File: src/rtl/demux1to4_stream_if.sv
// Stream bundle for the 1-to-4 demux: one valid/ready input and four
// valid/ready output channels. Each output channel also has a transfer counter.
interface demux1to4_stream_if #(
  parameter int DATA_W = 4,
  parameter int CNT_W  = 8
);
  logic                  in_valid;
  logic                  in_ready;
  logic [DATA_W-1:0]     in_data;
  logic [1:0]            in_sel;
  logic                  in_mode;
  logic [3:0]            out_valid;
  logic [3:0]            out_ready;
  logic [4*DATA_W-1:0]   out_data;
  logic [4*CNT_W-1:0]    out_count;

  // The demux block itself sits on the slave side.
  modport slave (
    input  in_valid, in_data, in_sel, in_mode, out_ready,
    output in_ready, out_valid, out_data, out_count
  );

  // The producer and consumers together sit on the master side.
  modport master (
    output in_valid, in_data, in_sel, in_mode, out_ready,
    input  in_ready, out_valid, out_data, out_count
  );
endinterface

File: src/rtl/demux1to4_stream.sv
// 1-to-4 stream demultiplexer. Each input word goes to one of four
// one-entry output registers. The target channel comes from in_sel or from a
// round-robin pointer. Every channel counts its completed output transfers.

// One output channel: a one-entry register plus a transfer counter.
module demux1to4_stream_chan #(
  parameter int DATA_W = 4,
  parameter int CNT_W  = 8
) (
  input  logic              clk,
  input  logic              rst,
  input  logic              load,
  input  logic [DATA_W-1:0] data,
  input  logic              ready,
  output logic              valid,
  output logic [DATA_W-1:0] q,
  output logic [CNT_W-1:0]  count
);
  logic xfer;

  assign xfer = valid && ready;

  // A load wins over a drain. This lets a full channel take a new word in the
  // same cycle it hands one off.
  always_ff @(posedge clk or posedge rst) begin
    if (rst) begin
      valid <= 1'b0;
      q     <= '0;
    end else if (load) begin
      valid <= 1'b1;
      q     <= data;
    end else if (xfer) begin
      valid <= 1'b0;
    end
  end

  // Completed output transfers. The counter wraps naturally.
  always_ff @(posedge clk or posedge rst) begin
    if (rst)       count <= '0;
    else if (xfer) count <= count + 1'b1;
  end
endmodule

module demux1to4_stream #(
  parameter int DATA_W = 4,
  parameter int CNT_W  = 8
) (
  input logic               clk,
  input logic               rst,
  demux1to4_stream_if.slave bus
);
  localparam int NUM_CH = 4;

  logic [1:0]                     rr_ptr;
  logic [1:0]                     target;
  logic                           accept;
  logic [NUM_CH-1:0]              valid;
  logic [NUM_CH-1:0][DATA_W-1:0]  q;
  logic [NUM_CH-1:0][CNT_W-1:0]   count;

  // Pick the channel for the current input word.
  always_comb begin
    target = bus.in_mode ? rr_ptr : bus.in_sel;
  end

  // Ready depends only on the target channel's state, never on in_valid.
  // A stalled channel blocks the input only while it is the target.
  assign bus.in_ready = !rst && (!valid[target] || bus.out_ready[target]);
  assign accept       = bus.in_valid && bus.in_ready;

  // The round-robin pointer moves only on round-robin accepts. A switch to
  // steered mode leaves it where it is.
  always_ff @(posedge clk or posedge rst) begin
    if (rst)                         rr_ptr <= '0;
    else if (accept && bus.in_mode)  rr_ptr <= rr_ptr + 2'd1;
  end

  for (genvar k = 0; k < NUM_CH; k++) begin : g_ch
    demux1to4_stream_chan #(
      .DATA_W (DATA_W),
      .CNT_W  (CNT_W)
    ) u_chan (
      .clk   (clk),
      .rst   (rst),
      .load  (accept && (target == 2'(k))),
      .data  (bus.in_data),
      .ready (bus.out_ready[k]),
      .valid (valid[k]),
      .q     (q[k]),
      .count (count[k])
    );
  end

  // The packed layout puts channel k at [k*W +: W] of the flat buses.
  assign bus.out_valid = valid;
  assign bus.out_data  = q;
  assign bus.out_count = count;
endmodule
File: src/flat_wrapper.sv
// flat-port wrapper written by rule: the top's interface ports become plain ports
module demux1to4_stream_flat 
#(
  parameter int DATA_W = 4,
  parameter int CNT_W  = 8
)
  (clk, rst, bus_in_valid, bus_in_data, bus_in_sel, bus_in_mode, bus_out_ready, bus_in_ready, bus_out_valid, bus_out_data, bus_out_count);
  demux1to4_stream_if #(.DATA_W(DATA_W), .CNT_W(CNT_W)) bus_i ();
  input logic clk;
  input logic rst;
  input wire logic [$bits(bus_i.in_valid)-1:0] bus_in_valid;
  input wire logic [$bits(bus_i.in_data)-1:0] bus_in_data;
  input wire logic [$bits(bus_i.in_sel)-1:0] bus_in_sel;
  input wire logic [$bits(bus_i.in_mode)-1:0] bus_in_mode;
  input wire logic [$bits(bus_i.out_ready)-1:0] bus_out_ready;
  output wire logic [$bits(bus_i.in_ready)-1:0] bus_in_ready;
  output wire logic [$bits(bus_i.out_valid)-1:0] bus_out_valid;
  output wire logic [$bits(bus_i.out_data)-1:0] bus_out_data;
  output wire logic [$bits(bus_i.out_count)-1:0] bus_out_count;
  assign bus_i.in_valid = bus_in_valid;
  assign bus_i.in_data = bus_in_data;
  assign bus_i.in_sel = bus_in_sel;
  assign bus_i.in_mode = bus_in_mode;
  assign bus_i.out_ready = bus_out_ready;
  assign bus_in_ready = bus_i.in_ready;
  assign bus_out_valid = bus_i.out_valid;
  assign bus_out_data = bus_i.out_data;
  assign bus_out_count = bus_i.out_count;
  demux1to4_stream #(.DATA_W(DATA_W), .CNT_W(CNT_W)) u_core (.clk(clk), .rst(rst), .bus(bus_i));
endmodule
File: config.mk
export PLATFORM = asap7
export DESIGN_NAME = demux1to4_stream_flat
export DESIGN_NICKNAME = d
export VERILOG_FILES = /design/src/rtl/demux1to4_stream_if.sv /design/src/rtl/demux1to4_stream.sv /design/src/flat_wrapper.sv
export SDC_FILE = /design/constraint.sdc
export NUM_CORES = 1
export LEC_CHECK = 0
export ABC_AREA = 1
export BUFFER_PORTS_ARGS = -buffer_cell BUFx2_ASAP7_75t_R
export CAP_MARGIN = 20
export CORE_ASPECT_RATIO = 1.75
export CORE_MARGIN = 1.2
export CORE_UTILIZATION = 56
export CORNER = BC
export CTS_CLUSTER_DIAMETER = 10
export DETAILED_ROUTE_END_ITERATION = 8
export HOLD_SLACK_MARGIN = 5.0
export PLACE_DENSITY = 0.82
export SKIP_CTS_REPAIR_TIMING = 1
export SLEW_MARGIN = 20
export SYNTH_ARGS = -nofsm -noshare
export SYNTH_HDL_FRONTEND = slang
export SYNTH_SLANG_ARGS = --single-unit
export TNS_END_PERCENT = 30
File: constraint.sdc
# times in ps, capacitances in fF
create_clock -name clk -period 350 [get_ports clk]
set_input_delay 35 -clock clk [delete_from_list [all_inputs] [get_ports clk]]
set_output_delay 35 -clock clk [all_outputs]
set_load 2 [all_outputs]
==> flow_summary.ini <==
[status]
status = completed

[power_and_ir_drop]
pwr_density_cell_nw_per_um2 = 21100
ir_worst_vdd_v = 0.00560
clkPwrFrac = 0.105
switching_share = 0.402
p_comb_frac = 0.510
leakage_uw = 0.0254
pwr-share-seq = 0.385
p_sw_uw = 457
p_int_uw = 680

[logic_synthesis]
synthTopCellsByArea = DFFASRHQNx1 (46%), XOR2x2 (10%), NAND3x1 (7.5%), INVx1 (6.7%), OAI21x1 (6.5%)
netlist.area_leader.share = 0.459
synth_common_cells = INVx1 (68), DFFASRHQNx1 (54), NAND2x1 (29), XOR2x2 (29), OAI21x1 (25)
yosysSeqAreaShare = 0.459
syn-cell-area_um2 = 44.6
ys_ff_latch = 54
synth.avg_cell_area_um2 = 0.149
yosysWarnings = 1
async_flop_share = 1.00
synth_cells = 300
ys.flop_type = DFFASRHQNx1
yosys.area.top_type = DFFASRHQNx1
ys_types = 23
yosysMostFrequentCell = INVx1

[drt]
ant_nets = 0
num_vias = 2728
vias_per_cell = 5.45
dr.pass1.iters = 2
routed_wl_um = 753
drc = 0
drt_iter0_markers = 83
routedWlPerCell_um = 1.50

[die]
initial_core_util = 0.574
rows = 43
ios = 67
fp.coreArea_um2 = 77.7
die_h_um = 14.2
die_x_um = 9.15
dieArea_um2 = 130

[finish]
syn_to_final_growth_pct = 20.7
drive_gt1_frac = 0.280
num-nets-final = 429
fin_cells = 501
diodes = 0

[worst_hold_path]
hp-class = in -> reg

[clock_network]
path_clk_slew_ps = 24
clock-sinks = 54
insertion_delay_ps = 45
clockBufferDepth = 2
clockRootBuffer = BUFx4
cts_made_buffers = 5
htreeDepth = 2
cts_tree = done

[sta]
worst_pin_slew_ps = 119
min_period_over_period = 0.742
worst_slack_ps = 90.4
final-hold-violation-count = 0
layout_min_cycle_time_ps = 260
hold_slack_ps = 12.6
drv_slew = 0
fmax_ghz = 3.85
maxSlewHeadroom = 0.629
rsz0062_at_grt = no
setup_viol = 0
finalSetupTns_ps = 0
clock_skew_ps = 4.05

[global_route]
grt_remaining_overflow = 0
grt_max_degree = 55
grtUsageTotal = 0.0738
grt_pass1_wl_um = 1240
grt_pass1_vias = 2690

[setup_path]
end_kind = output port
crit_fanout = 7
start_kind = flop
crit_required_ps = 315
worstSetupPathType = reg -> out
critPathArrivalTime_ps = 225

[place]
dp_hpwl_um = 605
place_ws_ps = 98.7
gp_congestion = 0.522
portBuffers = 66
dp.cells = 494

[run]
cap_violations = 0
==> metal layers <==
layer,vias up,global-route usage,routed length [um]
M7,-,0,0
M6,0,0,0
M5,0,0.0296,40
M4,48,0.0236,56
M3,132,0.172,414
M2,1475,0.131,241
M1,1073,-,-
==> final cells by class <==
cell class,count,area (um2)
well taps,86,2.51
repair buffers,67,4.90
inverters,70,3.12
multi-input cells,163,19.8
clock inverters,1,0.0729
fillers,456,23.8
clock buffers,6,0.685
flip-flops and latches,54,20.5
tie cells,54,2.36
==> flip-flops by register name (all words and copies together) (netlist names) <==
name	cells
u_core.g_ch.u_chan.q	16
u_core.g_ch.u_chan.count	32
u_core.rr_ptr	2
u_core.g_ch.u_chan.valid	4
==> critical path, cell delays in order, from the launching register on <==
cell and delay (ps):
DFFASRHQNx1 51, INVx1 15, NAND2x1 35, NAND3x1 13
AOI21x1 12, NOR2x1 13, AOI21x1 19, BUFx2 21
==> final timing paths <==
path,cells past startpoint,from,to,slack (ps)
worst max-delay path,7,u_core.rr_ptr[0],bus_in_ready,90
min in group asynchronous,3,rst,u_core.rr_ptr[0],34
worst min-delay path,3,bus_in_mode,u_core.rr_ptr[0],13
max in group asynchronous,3,rst,u_core.g_ch[3].u_chan.q[3],289
worst max register to register,9,u_core.rr_ptr[0],u_core.g_ch[3].u_chan.q[2],99
worst min register to register,3,u_core.g_ch[3].u_chan.q[0],u_core.g_ch[3].u_chan.q[0],45
==> kinds of logic (layout without fill, tap and decap cells) <==
kind of cell,count (synthesis),count (layout),synth area share
flops,54,54,0.459
compound gates,43,43,0.112
xor+xnor,29,29,0.104
other cells,1,54,0.000980
simple gates,91,91,0.227
buf+inv,82,144,0.0973
==> cell usage in the layout, fill, tap and decap left out <==
cell type	netlist	routed
XOR2x2	29	29
NAND3x1	21	21
AOI21x1	10	10
INVx3	0	1
TIEHIx1	1	54
DFFASRHQNx1	54	54
OAI21x1	25	25
AND2x2	6	6
NAND2x1	29	29
INVx2	1	1
INVx4	1	1
AO21x1	4	4
NOR2x1	19	19
BUFx8	0	1
NOR3x1	4	4
AND3x1	4	4
INVx1	68	68
NAND2x2	1	1
BUFx3	0	1
NOR2x2	4	4
OR4x1	3	3
BUFx4	0	5
OAI22x1	4	4
BUFx2	8	66
==> power by group through the flow <==
stage               Sequential (uW)  Combinational [uW]  Clock [uW]
global route                    444                 610         127
finish                          438                 580         119
global placement                444                 578           0
detailed placement              446                 585           0
floorplan                       439                 452           0
CTS                             439                 586         122
==> per-stage QoR <==
stage | cell area (um2) | total power (uW) | util
after floorplan | 47.0 | 891 | -
after global routing | 53.9 | 1180 | 0.693
final | 53.9 | 1140 | 0.693
after detailed placement | 53.1 | 1030 | 0.684
after CTS | 53.9 | 1150 | 0.693
after global placement | 53.1 | 1020 | 0.684
Note: power is estimated with default switching activity, not from simulation.
